$ cat src/rtl/mips_defs_pkg.sv
// mips_defs_pkg: opcode constants, MEM-stage FSM states, access sizes and byte-enable codes.
package mips_defs_pkg;
  localparam logic [5:0] OP_LB  = 6'h20;
  localparam logic [5:0] OP_LH  = 6'h21;
  localparam logic [5:0] OP_LW  = 6'h23;
  localparam logic [5:0] OP_LBU = 6'h24;
  localparam logic [5:0] OP_LHU = 6'h25;
  localparam logic [5:0] OP_SB  = 6'h28;
  localparam logic [5:0] OP_SH  = 6'h29;
  localparam logic [5:0] OP_SW  = 6'h2B;
  localparam logic [3:0] BE_BYTE0   = 4'b0001;
  localparam logic [3:0] BE_HALF_LO = 4'b0011;
  localparam logic [3:0] BE_HALF_HI = 4'b1100;
  localparam logic [3:0] BE_WORD    = 4'b1111;
  typedef enum logic {ST_IDLE, ST_WAIT} state_t;
  typedef enum logic [1:0] {SZ_BYTE, SZ_HALF, SZ_WORD} acc_size_t;
  function automatic acc_size_t op_size(input logic [5:0] op);
    return (op == OP_LB || op == OP_LBU || op == OP_SB) ? SZ_BYTE :
           (op == OP_LH || op == OP_LHU || op == OP_SH) ? SZ_HALF : SZ_WORD;
  endfunction
endpackage

$ cat src/rtl/load_store_align.sv
// load_store_align: store byte-enables and lane replication, load lane extraction with sign/zero extension.
module load_store_align
  import mips_defs_pkg::*;
(
  input  logic [5:0]  i_opcode,
  input  logic [1:0]  i_addr,
  input  logic [31:0] i_wdata,
  input  logic [31:0] i_rdata,
  output logic [3:0]  o_be,
  output logic [31:0] o_wdata,
  output logic [31:0] o_load
);
  acc_size_t   w_size;
  logic        w_sext;
  logic [7:0]  w_byte;
  logic [15:0] w_half;
  always_comb begin
    w_size  = op_size(i_opcode);
    w_sext  = i_opcode != OP_LBU && i_opcode != OP_LHU;
    w_byte  = i_rdata[{i_addr, 3'b000} +: 8];
    w_half  = i_addr[1] ? i_rdata[31:16] : i_rdata[15:0];
    o_be    = w_size == SZ_BYTE ? BE_BYTE0 << i_addr :
              w_size == SZ_HALF ? (i_addr[1] ? BE_HALF_HI : BE_HALF_LO) : BE_WORD;
    o_wdata = w_size == SZ_BYTE ? {4{i_wdata[7:0]}} :
              w_size == SZ_HALF ? {2{i_wdata[15:0]}} : i_wdata;
    o_load  = w_size == SZ_BYTE ? {{24{w_sext & w_byte[7]}}, w_byte} :
              w_size == SZ_HALF ? {{16{w_sext & w_half[15]}}, w_half} : i_rdata;
  end
endmodule

$ cat src/rtl/mem_stage.sv
// mem_stage: MIPS memory-access stage with req/ack data port, alignment, branch resolve and MEM/WB register.
// Define MEM_TIMEOUT_EN to abort accesses unacknowledged for TIMEOUT cycles and pulse bus_err_out.
module mem_stage
  import mips_defs_pkg::*;
#(
  parameter int B = 32,
  parameter int W = 5
`ifdef MEM_TIMEOUT_EN
  , parameter int TIMEOUT = 16
`endif
) (
  input  logic         clk,
  input  logic         reset,
  input  logic [B-1:0] add_result_in,
  input  logic [B-1:0] pc_jump_in,
  input  logic [B-1:0] alu_result_in,
  input  logic [B-1:0] r_data2_in,
  input  logic [W-1:0] mux_RegDst_in,
  input  logic         zero_in,
  input  logic         wb_RegWrite_in,
  input  logic         wb_MemtoReg_in,
  input  logic         m_Jump_in,
  input  logic         m_Branch_in,
  input  logic         m_BranchNot_in,
  input  logic         m_MemRead_in,
  input  logic         m_MemWrite_in,
  input  logic [5:0]   opcode_in,
  output logic         dmem_req,
  output logic         dmem_we,
  output logic [B-1:0] dmem_addr,
  output logic [B-1:0] dmem_wdata,
  output logic [3:0]   dmem_be,
  input  logic         dmem_ack,
  input  logic [B-1:0] dmem_rdata,
  output logic         mem_stall,
  output logic         pc_src,
  output logic [B-1:0] pc_target,
  output logic [B-1:0] read_data_out,
  output logic [B-1:0] alu_result_out,
  output logic [W-1:0] mux_RegDst_out,
  output logic         wb_RegWrite_out,
  output logic         wb_MemtoReg_out,
  output logic         misalign_out
`ifdef MEM_TIMEOUT_EN
  , output logic       bus_err_out
`endif
);
  state_t      r_state, w_next;
  acc_size_t   w_size;
  logic        w_misalign, w_access, w_done, w_fail, w_bubble;
  logic [3:0]  w_be;
  logic [31:0] w_wdata, w_load;
  load_store_align u_align (
    .i_opcode(opcode_in),
    .i_addr  (alu_result_in[1:0]),
    .i_wdata (r_data2_in),
    .i_rdata (dmem_rdata),
    .o_be    (w_be),
    .o_wdata (w_wdata),
    .o_load  (w_load)
  );
  // WAIT keeps the access alive on its own so only reset or ack/timeout can end it
  always_comb begin
    w_size     = op_size(opcode_in);
    w_misalign = (m_MemRead_in | m_MemWrite_in) &
                 ((w_size == SZ_HALF & alu_result_in[0]) | (w_size == SZ_WORD & |alu_result_in[1:0]));
    w_access   = reset & (r_state == ST_WAIT | ((m_MemRead_in | m_MemWrite_in) & ~w_misalign));
    w_done     = w_access & dmem_ack;
    mem_stall  = w_access & ~dmem_ack & ~w_fail;
    w_bubble   = mem_stall | w_fail;
    w_next     = mem_stall ? ST_WAIT : ST_IDLE;
    dmem_req   = w_access;
    dmem_we    = w_access & m_MemWrite_in;
    dmem_addr  = {alu_result_in[B-1:2], 2'b00};
    dmem_wdata = w_wdata;
    dmem_be    = w_access ? w_be : 4'b0000;
    pc_src     = m_Jump_in | (m_Branch_in & zero_in) | (m_BranchNot_in & ~zero_in);
    pc_target  = m_Jump_in ? pc_jump_in : add_result_in;
  end
  always_ff @(posedge clk) begin
    if (!reset) begin
      r_state         <= ST_IDLE;
      read_data_out   <= '0;
      alu_result_out  <= '0;
      mux_RegDst_out  <= '0;
      wb_RegWrite_out <= 1'b0;
      wb_MemtoReg_out <= 1'b0;
      misalign_out    <= 1'b0;
    end else begin
      r_state         <= w_next;
      read_data_out   <= (~w_bubble & m_MemRead_in & w_done) ? w_load : '0;
      alu_result_out  <= w_bubble ? '0 : alu_result_in;
      mux_RegDst_out  <= w_bubble ? '0 : mux_RegDst_in;
      wb_RegWrite_out <= ~w_bubble & wb_RegWrite_in & ~w_misalign;
      wb_MemtoReg_out <= ~w_bubble & wb_MemtoReg_in & ~w_misalign;
      misalign_out    <= ~w_bubble & w_misalign;
    end
  end
`ifdef MEM_TIMEOUT_EN
  localparam int CW = $clog2(TIMEOUT);
  logic [CW-1:0] r_cnt;
  // counts req cycles; the issue cycle is 0, so the TIMEOUT-th req cycle aborts
  assign w_fail = r_state == ST_WAIT && !dmem_ack && r_cnt == CW'(TIMEOUT - 1);
  always_ff @(posedge clk) begin
    r_cnt       <= (!reset || w_next == ST_IDLE) ? '0 : r_cnt + 1'b1;
    bus_err_out <= reset & w_fail;
  end
`else
  assign w_fail = 1'b0;
`endif
endmodule
$ cat config.mk
export PLATFORM = ihp-sg13g2
export DESIGN_NAME = mem_stage
export DESIGN_NICKNAME = d
export VERILOG_FILES = /design/src/rtl/mips_defs_pkg.sv /design/src/rtl/load_store_align.sv /design/src/rtl/mem_stage.sv
export SDC_FILE = /design/constraint.sdc
export NUM_CORES = 1
export LEC_CHECK = 0
export ABC_CLOCK_PERIOD_IN_PS = 1200
export BUFFER_PORTS_ARGS = -buffer_cell sg13g2_buf_1
export CAP_MARGIN = 20
export CORE_ASPECT_RATIO = 0.9
export CORE_MARGIN = 20
export CORE_UTILIZATION = 38
export DETAILED_ROUTE_END_ITERATION = 8
export GPL_TIMING_DRIVEN = 1
export PLACE_DENSITY = 0.78
export SYNTH_ARGS = -nofsm -noshare
export SYNTH_HDL_FRONTEND = slang
export SYNTH_SLANG_ARGS = --single-unit
$ cat constraint.sdc
create_clock -name clk -period 1.2 [get_ports clk]
set_clock_uncertainty 0.1 [all_clocks]
set_input_delay 0.24 -clock clk [delete_from_list [all_inputs] [get_ports clk]]
set_output_delay 0.24 -clock clk [all_outputs]
set_load 0.05 [all_outputs]
==> results.sh, run 1 <==
export IMPL_status="finished, violations left"
export IMPL_failed_checks="max-fanout violations, negative setup slack"
export IMPL_n_fill_cell=850
export IMPL_worst_ep_arrival_time_ns=1.18
export IMPL_drv_slew=0
export IMPL_clk_pin_slew_ns=0.03
export IMPL_syn_area_per_cell_um2=16.8
export IMPL_synth_seq_cells=73
export IMPL_rr_worst_depth=6
export IMPL_die_area_um2=32600
export IMPL_yosysWarnings=1
export IMPL_total_power_mw=8.00
export IMPL_drv_cap=0
export IMPL_min_delay_start="wb_RegWrite_in"
export IMPL_fin_ws_ns=-0.324
export IMPL_tap_cell_count=0
export IMPL_rr_startpoint="r_state$_SDFF_PN0_"
export IMPL_fin_crit_sh_pct=127
export IMPL_drc=0
export IMPL_worstMarginPinSlew_ns=0.278
export IMPL_worstHoldPathType="in2reg"
export IMPL_pwr_density_cell_nw_per_um2=591
export IMPL_io_buffers=355
export IMPL_synth_commonest_cells="dfrbpq_1 (73), nand2_1 (65), buf_1 (63), mux2_1 (53), and2_1 (43)"
export IMPL_drv_fanout=1
export IMPL_track_usage_pct=11.7
export IMPL_crit_path_end_kind="output port"
export IMPL_postRouteAntennaNets=0
export IMPL_period_needed_ns=1.52
export IMPL_die_w_um=188
export IMPL_hold_depth=3
export IMPL_cts_tree="built"
export IMPL_root_buffer="buf_8"
export IMPL_cellLeakagePower_nw=481
export IMPL_firstDrtPassIters=4
export IMPL_synth_area_um2=7510
export IMPL_yosys_area_top_type="dfrbpq_1"
export IMPL_cts_buffer_depth=2
export IMPL_vias=4577
export IMPL_synth_top_cell_area_share_pct=47.6
export IMPL_maxSlewHeadroom_pct=88.9
export IMPL_ctsHtreeMaxLevel=4
export IMPL_required_ns=0.86
export IMPL_die_h_um=173
export IMPL_io_pins=358
export IMPL_synthTopCellsByArea="dfrbpq_1 (48%), mux2_1 (13%), nand2_1 (6.3%)"
export IMPL_yosysUniqueCellTypes=28
export IMPL_synth_most_common_cell="dfrbpq_1"
export IMPL_multi_input_area_um2=3420
export IMPL_rsz0062_at_grt="yes"
export IMPL_antenna_found_initial=0
export IMPL_ir_drop_mv=14.0
export IMPL_seq_area_frac_synth_pct=47.6
export IMPL_layout_nets=1110
export IMPL_final_seq_area_um2=3580
export IMPL_initial_core_util_pct=39.5
export IMPL_dp_hpwl_um=24400
export IMPL_grt_pass1_wl_um=40800
export IMPL_finalSetupViolCount=49
export IMPL_grt_start_max_net_pins=17
export IMPL_fmax_mhz=656
export IMPL_wl_per_cell_um=31.2
export IMPL_fp_coreArea_um2=19000
export IMPL_routed_wl_um=29100
export IMPL_diodes=0
export IMPL_cts_made_buffers=17
export IMPL_areaGrowthSynthToFinish_pct=80.0
export IMPL_fin_cells=933
export IMPL_crit_type="in2out"
export IMPL_rows=34
export IMPL_placedCellCount=887
export IMPL_start_kind="input port"
export IMPL_hold_viol_final=0
export IMPL_drive_gt1_share_pct=19.2
export IMPL_drt_initial_drc_count=236
export IMPL_grt_pass1_vias=4777
export IMPL_ys_flop_type="dfrbpq_1"
export IMPL_rr_endpoint="alu_result_out[6]$_SDFF_PP0_"
export IMPL_syn_instance_count=448
export IMPL_place_gp_congestion=0.738
export IMPL_clk_latency_ns=0.29
export IMPL_worstHoldEndpoint="wb_RegWrite_out$_SDFF_PN0_"
export IMPL_r2r_setup_slack_ns=0.23
export IMPL_grt_overflow=0
export IMPL_via_per_inst=4.91
export IMPL_cp_max_fo=8
export IMPL_cts_sinks=73
-- timing repair --
action | in CTS | in global routing
pin swaps | 5 | 9
endpoints found under the hold margin | 15 | 2
endpoints found under the setup margin | 31 | 108
gates resized for setup | 14 | 20
setup buffers | 2 | 4
hold buffers | 15 | 2
-- per-stage QoR --
step / utilization (%) / setup slack (ns) / hold slack [ns] / TNS (ns) / cell area [um^2]
5_1_grt: 71.2 / -0.399 / 0.00174 / -13.29 / 13500
3_3_place_gp: 63.8 / -0.246 / 0.286 / -17.63 / 12100
6_report: 71.2 / -0.324 / 0.00513 / -8.30 / 13500
3_5_place_dp: 63.8 / -0.255 / 0.285 / -20.23 / 12100
4_1_cts: 69.8 / -0.225 / 0.000194 / -6.15 / 13300
2_1_floorplan: - / -0.225 / 0.227 / -7.73 / 8420
-- worst max-delay path by stage --
stage	from	end
floorplan	opcode_in[0]	dmem_be[0]
global placement	opcode_in[5]	dmem_be[1]
detailed placement	opcode_in[5]	read_data_out[2]$_SDFF_PN0_
CTS	opcode_in[5]	dmem_wdata[9]
global route	opcode_in[5]	mem_stall
finish	opcode_in[5]	mem_stall
-- layer usage --
layer	GRT usage (%)	up-vias	routed length [um]	part of all wire (%)
Metal5	0	-	0	0
Metal4	0.259	0	1210	4.1
Metal3	19.4	135	13900	48
Metal2	28.0	2010	14000	48
Metal1	-	2432	-	-
-- where the power goes --
group	switching [mW]	total (mW)	internal, mW
logic	1.01	1.74	0.732
clock network	0.832	2.84	2.01
registers	0.0151	3.42	3.40
-- cell type report --
cell class                      instances  area share [%]
Clock buffer                           17            5.54
Clock inverter                          7           0.282
Inverter                                9           0.456
Multi-Input combinational cell        288            25.3
Sequential cell                        73            26.4
Tie cell                               75            4.03
Timing Repair Buffer                  464            38.0
-- registers in the layout, indices dropped and copies added, names as in the netlist --
register / flops
alu_result_out: 32
misalign_out: 1
mux_RegDst_out: 5
r_state: 1
read_data_out: 32
wb_MemtoReg_out: 1
wb_RegWrite_out: 1
-- placed cells by master, fill, tap and decap left out, types with 2 or more instances in the layout --
master and count:
a21oi_2 23, and2_1 43, o21ai_1 25, buf_4 16, nor2_1 9, nor2b_2 2, tiehi 73, tielo 2
buf_1 337, nor2b_1 2, nor3_1 5, a22oi_1 10, nor2_2 14, a21oi_1 14, inv_1 15, and3_1 2
mux2_2 11, buf_16 21, buf_8 80, mux4_1 7, nand2_1 64, mux2_1 42, buf_2 10, a221oi_1 7
dfrbpq_1 73, nor4_1 2, dlygate4sd3_1 17
-- cells by family after synthesis --
logic type	after synthesis	share of synthesized area, %
simple gates	148	16.0
compound gates	80	10.5
mux	60	16.4
other cells	2	0.193
flops	73	47.6
buf+inv	85	9.42
-- worst max-delay path, stage by stage --
cell	delay, ns
buf_1	0.09
nor2b_2	0.14
nand3_1	0.09
buf_4	0.11
a22oi_1	0.10
a22oi_1	0.08
buf_4	0.12
nor2_2	0.09
buf_8	0.11
Note: power is estimated with default switching activity, not from simulation.
==> run 2: changes to the inputs <==
- ABC_CLOCK_PERIOD_IN_PS: 1200 -> 1300
- MAX_ROUTING_LAYER: unset -> Metal4
- clock period: 1.2 -> 1.3 ns (I/O delays scaled with it)
==> run 2 against run 1 <==
Compared with the run above:
- the run still ends with max-fanout violations, negative setup slack unresolved
- critical path depth shrank 1
- design area down 5.2%
- highest routed layer unchanged
- clock-buffer cell count is the same
- total power is 8.9% lower
==> results.sh, run 2 (synthesized netlist as in run 1, its figures left out) <==
export IMPL_status="finished, violations left"
export IMPL_failed_checks="max-fanout violations, negative setup slack"
export IMPL_clk_pin_slew_ns=0.03
export IMPL_crit_type="in2out"
export IMPL_fin_ws_ns=-0.155
export IMPL_start_kind="input port"
export IMPL_maxSlewHeadroom_pct=89.0
export IMPL_worstMarginPinSlew_ns=0.276
export IMPL_cts_buffer_depth=2
export IMPL_firstDrtPassIters=5
export IMPL_finish_utilization_pct=67.4
export IMPL_areaGrowthSynthToFinish_pct=70.6
export IMPL_dp_hpwl_um=23800
export IMPL_via_per_inst=4.93
export IMPL_worstHoldPathType="in2reg"
export IMPL_initial_core_util_pct=39.5
export IMPL_drt_initial_drc_count=262
export IMPL_fmax_mhz=687
export IMPL_diodes=0
export IMPL_io_pins=358
export IMPL_crit_path_end_kind="output port"
export IMPL_root_buffer="buf_8"
export IMPL_total_power_mw=7.28
export IMPL_pwr_density_cell_nw_per_um2=568
export IMPL_antenna_found_initial=0
export IMPL_worst_ep_arrival_time_ns=1.09
export IMPL_crit_chain="buf_16 -> nor2b_2 -> nand3_1 -> a22oi_1 -> a22oi_1 -> buf_8 -> nor2_2 -> buf_8"
export IMPL_cellLeakagePower_nw=514
export IMPL_cp_max_fo=8
export IMPL_ctsHtreeMaxLevel=4
export IMPL_die_area_um2=32600
export IMPL_rows=34
export IMPL_clk_latency_ns=0.28
export IMPL_tap_cell_count=0
export IMPL_io_buffers=355
export IMPL_top_regs="alu_result_out (32), read_data_out (32), mux_RegDst_out (5)"
export IMPL_required_ns=0.94
export IMPL_drv_slew=0
export IMPL_vias=4453
export IMPL_drv_cap=0
export IMPL_grt_overflow=0
export IMPL_max_stage_delay_ns=0.15
export IMPL_drc=0
export IMPL_routed_wl_um=27300
export IMPL_die_w_um=188
export IMPL_track_usage_pct=15.2
export IMPL_final_common_cell="buf_1"
export IMPL_period_needed_ns=1.45
export IMPL_grt_pass1_vias=4596
export IMPL_path_buf_inv=3
export IMPL_ir_drop_mv=7.53
export IMPL_grt_pass1_wl_um=38800
export IMPL_cts_made_buffers=17
export IMPL_place_gp_congestion=0.944
export IMPL_wl_per_cell_um=30.2
export IMPL_rsz0062_at_grt="yes"
export IMPL_slowest_stage="a22oi_1"
export IMPL_hold_viol_final=0
export IMPL_fin_crit_sh_pct=112
export IMPL_grt_start_max_net_pins=17
export IMPL_postRouteAntennaNets=0
export IMPL_drv_fanout=1
export IMPL_cts_tree="built"
export IMPL_cp_top_family="simple AND/OR/NAND/NOR gates"
export IMPL_whs_ns=0.0234
export IMPL_layout_nets=1081
export IMPL_die_h_um=173
export IMPL_cts_sinks=73
export IMPL_drive_gt1_share_pct=15.8
export IMPL_finalSetupViolCount=30
export IMPL_fp_coreArea_um2=19000
export IMPL_tns_ns=-3.19
export IMPL_layout_common_cells="buf_1 (328), buf_8 (75), dfrbpq_1 (73), tiehi (73), nand2_1 (64)"
## run 2: cell count changes in the layout (fill, tap and decap cells not counted), sizes merged
| cell | change |
|---|---|
| dlygate4sd3 | -15 |
| buf | -14 |
## run 2: per-layer routing
layer	global-route usage, %	vias to the layer above	wire length [um]	part of all wire, %
Metal3	18.5	127	13300	49
Metal4	0	0	640	2.3
Metal2	26.2	1951	13300	49
Metal1	-	2375	-	-
Metal5	-	-	0	0
## run 2: path summary, 6_finish.rpt
check	start	end	slack, ns	depth (start not counted)
worst max-delay path	opcode_in[5]	dmem_be[3]	-0.15	8
worst min-delay path	alu_result_in[24]	alu_result_out[24]$_SDFF_PP0_	0.02	2
worst max register to register	r_state$_SDFF_PN0_	alu_result_out[15]$_SDFF_PP0_	0.32	6
worst min register to register	r_state$_SDFF_PN0_	read_data_out[15]$_SDFF_PN0_	0.40	3
## run 2: worst reg2reg max path, delay by kind of cell, from the launching register on
family	cells	stage delay, ns
DFF	1	0.19
and+or+nand+nor	1	0.10
AOI/OAI and AO/OA	2	0.17
buffers and inverters	3	0.29
## run 2: area by class of cell
| cell class | count | area [um^2] |
|---|---|---|
| multi-input combinational | 288 | 3270 |
| sequential | 73 | 3580 |
| clock buffer | 17 | 749 |
| tie | 75 | 544 |
| inverter | 9 | 63.5 |
| timing repair buffer | 435 | 4580 |
| fill | 880 | 6190 |
| clock inverter | 7 | 38.1 |
## run 2: power breakdown
| group | switching [mW] | internal, mW |
|---|---|---|
| clock network | 0.767 | 1.85 |
| logic | 0.894 | 0.619 |
| registers | 0.0122 | 3.14 |
| total | 1.67 | 5.61 |
## run 2: repair_timing
item,in CTS,in global routing
pin swaps,5,6
hold buffers,2,0
endpoints found under the setup margin,30,38
gates resized for setup,15,10
setup buffers,0,3
endpoints found under the hold margin,2,0
## run 2: per-stage QoR
stage / instances / cell area (um^2) / setup slack [ns]
after global routing: 904 / 12800 / -0.195
after detailed placement: 875 / 11800 / -0.210
after CTS: 901 / 12700 / -0.121
after floorplan: 521 / 8200 / -0.166
final: 904 / 12800 / -0.155
after global placement: 875 / 11800 / -0.208
==> run 3: changes to the inputs <==
- ABC_CLOCK_PERIOD_IN_PS: 1300 -> 1500
- CORE_UTILIZATION: 38 -> 40
- SKIP_LAST_GASP: unset -> 1
- clock period: 1.3 -> 1.5 ns (I/O delays scaled with it)
==> run 3 against run 2 <==
Compared with the run above:
- the flow still finishes with violations (max-fanout violations, negative setup slack)
- via count down 1.3%
- non-clock buffer count is 13 lower
- first-iteration DRC count shrank 9.9%
- sequential power decreased by 13%
- clock power decreased by 14%
- cell count shrank 1.4%
- clock-buffer cell count unchanged
- critical path type unchanged
- largest power group unchanged
- highest routed layer unchanged
==> results.sh, run 3 (synthesized netlist as in run 1, its figures left out) <==
export IMPL_rows=33
export IMPL_cp_max_fo=6
export IMPL_fin_crit_sh_pct=102
export IMPL_die_w_um=184
export IMPL_final_common_cell="buf_1"
export IMPL_clk_pin_slew_ns=0.03
export IMPL_place_gp_congestion=0.925
export IMPL_worstHoldPathType="in2reg"
export IMPL_multi_input_area_um2=3270
export IMPL_grt_start_max_net_pins=17
export IMPL_worst_ep_arrival_time_ns=1.13
export IMPL_start_kind="input port"
export IMPL_wl_per_cell_um=30.1
export IMPL_status="finished, violations left"
export IMPL_postRouteAntennaNets=0
export IMPL_track_usage_pct=15.5
export IMPL_die_area_um2=31400
export IMPL_drv_cap=0
export IMPL_clk_latency_ns=0.28
export IMPL_die_h_um=170
export IMPL_fmax_mhz=652
export IMPL_fp_coreArea_um2=18000
export IMPL_rr_endpoint="alu_result_out[19]$_SDFF_PP0_"
export IMPL_cts_sinks=73
export IMPL_drc=0
export IMPL_n_fill_cell=829
export IMPL_grt_pass1_vias=4579
export IMPL_crit_type="in2out"
export IMPL_layout_nets=1068
export IMPL_tap_cell_count=0
export IMPL_r2r_setup_slack_ns=0.51
export IMPL_dp_hpwl_um=23600
export IMPL_finish_utilization_pct=69.6
export IMPL_io_buffers=355
export IMPL_cellLeakagePower_nw=457
export IMPL_placed_cell_area_um2=11400
export IMPL_maxSlewHeadroom_pct=89.1
export IMPL_fin_ws_ns=-0.0334
export IMPL_worstMarginPinSlew_ns=0.273
export IMPL_ir_drop_mv=7.34
export IMPL_finalSetupViolCount=23
export IMPL_hold_buffers=0
export IMPL_wl_metal4_um=749
export IMPL_initial_core_util_pct=41.8
export IMPL_layout_common_cells="buf_1 (336), dfrbpq_1 (73), tiehi (73)"
export IMPL_rr_startpoint="r_state$_SDFF_PN0_"
export IMPL_crit_path_end_kind="output port"
export IMPL_rr_worst_depth=6
export IMPL_period_needed_ns=1.53
export IMPL_io_pins=358
export IMPL_tns_ns=-0.519
export IMPL_grt_overflow=0
export IMPL_wirelength_metal2_um=13000
export IMPL_root_buffer="buf_8"
export IMPL_grt_pass1_wl_um=37600
export IMPL_required_ns=1.10
export IMPL_firstDrtPassIters=4
export IMPL_areaGrowthSynthToFinish_pct=66.4
export IMPL_cts_tree="built"
export IMPL_diodes=0
export IMPL_routed_wl_um=26800
export IMPL_ctsHtreeMaxLevel=4
export IMPL_drive_gt1_share_pct=13.8
export IMPL_antenna_found_initial=0
export IMPL_drv_fanout=1
export IMPL_worstHoldEndpoint="mux_RegDst_out[1]$_SDFF_PP0_"
export IMPL_hold_viol_final=0
export IMPL_failed_checks="max-fanout violations, negative setup slack"
export IMPL_pwr_density_cell_nw_per_um2=500
export IMPL_hold_depth=2
export IMPL_dr_wl_metal3_um=13000
export IMPL_cts_buffer_depth=2
export IMPL_cts_made_buffers=17
export IMPL_drt_initial_drc_count=236
export IMPL_rsz0062_at_grt="yes"
export IMPL_via_per_inst=4.93
export IMPL_vias=4395
export IMPL_total_power_mw=6.24
export IMPL_final_area_um2=12500
export IMPL_final_seq_area_um2=3580
export IMPL_post_place_ws_ns=-0.168
export IMPL_min_delay_start="mux_RegDst_in[1]"
export IMPL_top_regs="alu_result_out (32), read_data_out (32), mux_RegDst_out (5)"
export IMPL_drv_slew=0
==> run 3: changes by cell type in the layout (fill, tap and decap cells not counted), sizes merged <==
cell	delta
buf	-11
dlygate4sd3	-2
==> run 3: per-stage QoR <==
stage,hold WS (ns),instances
2_1_floorplan,0.287,521
3_3_place_gp,0.346,861
3_5_place_dp,0.348,863
4_1_cts,0.0315,890
5_1_grt,0.0161,891
6_report,0.0453,891
==> run 3: how the worst max path moves through the flow <==
stage,from,endpoint,slack (ns),cells after the start
floorplan,opcode_in[0],dmem_be[0],-0.05,8
global placement,opcode_in[5],dmem_be[1],-0.01,8
detailed placement,opcode_in[5],dmem_be[0],-0.17,9
CTS,opcode_in[5],dmem_wdata[27],-0.04,8
global route,opcode_in[5],dmem_wdata[28],-0.1,8
finish,opcode_in[5],dmem_wdata[20],-0.03,8
==> run 3: layout make-up <==
type / instances / share of cell area, %
Timing Repair Buffer: 422 / 34.1
Sequential cell: 73 / 28.6
Multi-Input combinational cell: 288 / 26.1
Clock buffer: 17 / 6.00
Tie cell: 75 / 4.35
Inverter: 9 / 0.494
Clock inverter: 7 / 0.305
==> run 3: worst max-delay path: stages <==
cell and delay [ns]:
buf_16 0.05, nor2b_2 0.11, nand3_1 0.14, buf_8 0.13
buf_16 0.08, buf_8 0.08, mux2_2 0.15, buf_8 0.10
==> run 3: metal layers <==
metal | vias up | track usage, % | part of all wire [%]
Metal1 | 2345 | - | -
Metal2 | 1933 | 26.9 | 49
Metal3 | 117 | 18.7 | 49
Metal4 | 0 | 0 | 2.8
Metal5 | - | - | 0
==> run 3: power breakdown <==
part	total (mW)	switching, mW	internal [mW]
registers	2.73	0.00987	2.72
logic	1.25	0.765	0.488
clock network	2.26	0.655	1.61
==> run 3: timing repair <==
item                                    in CTS  in global routing
endpoints found under the setup margin      24                 27
gates cloned                                 0                  0
gates resized for setup                     21                  2
pin swaps                                    6                  4
setup buffers                                3                  1
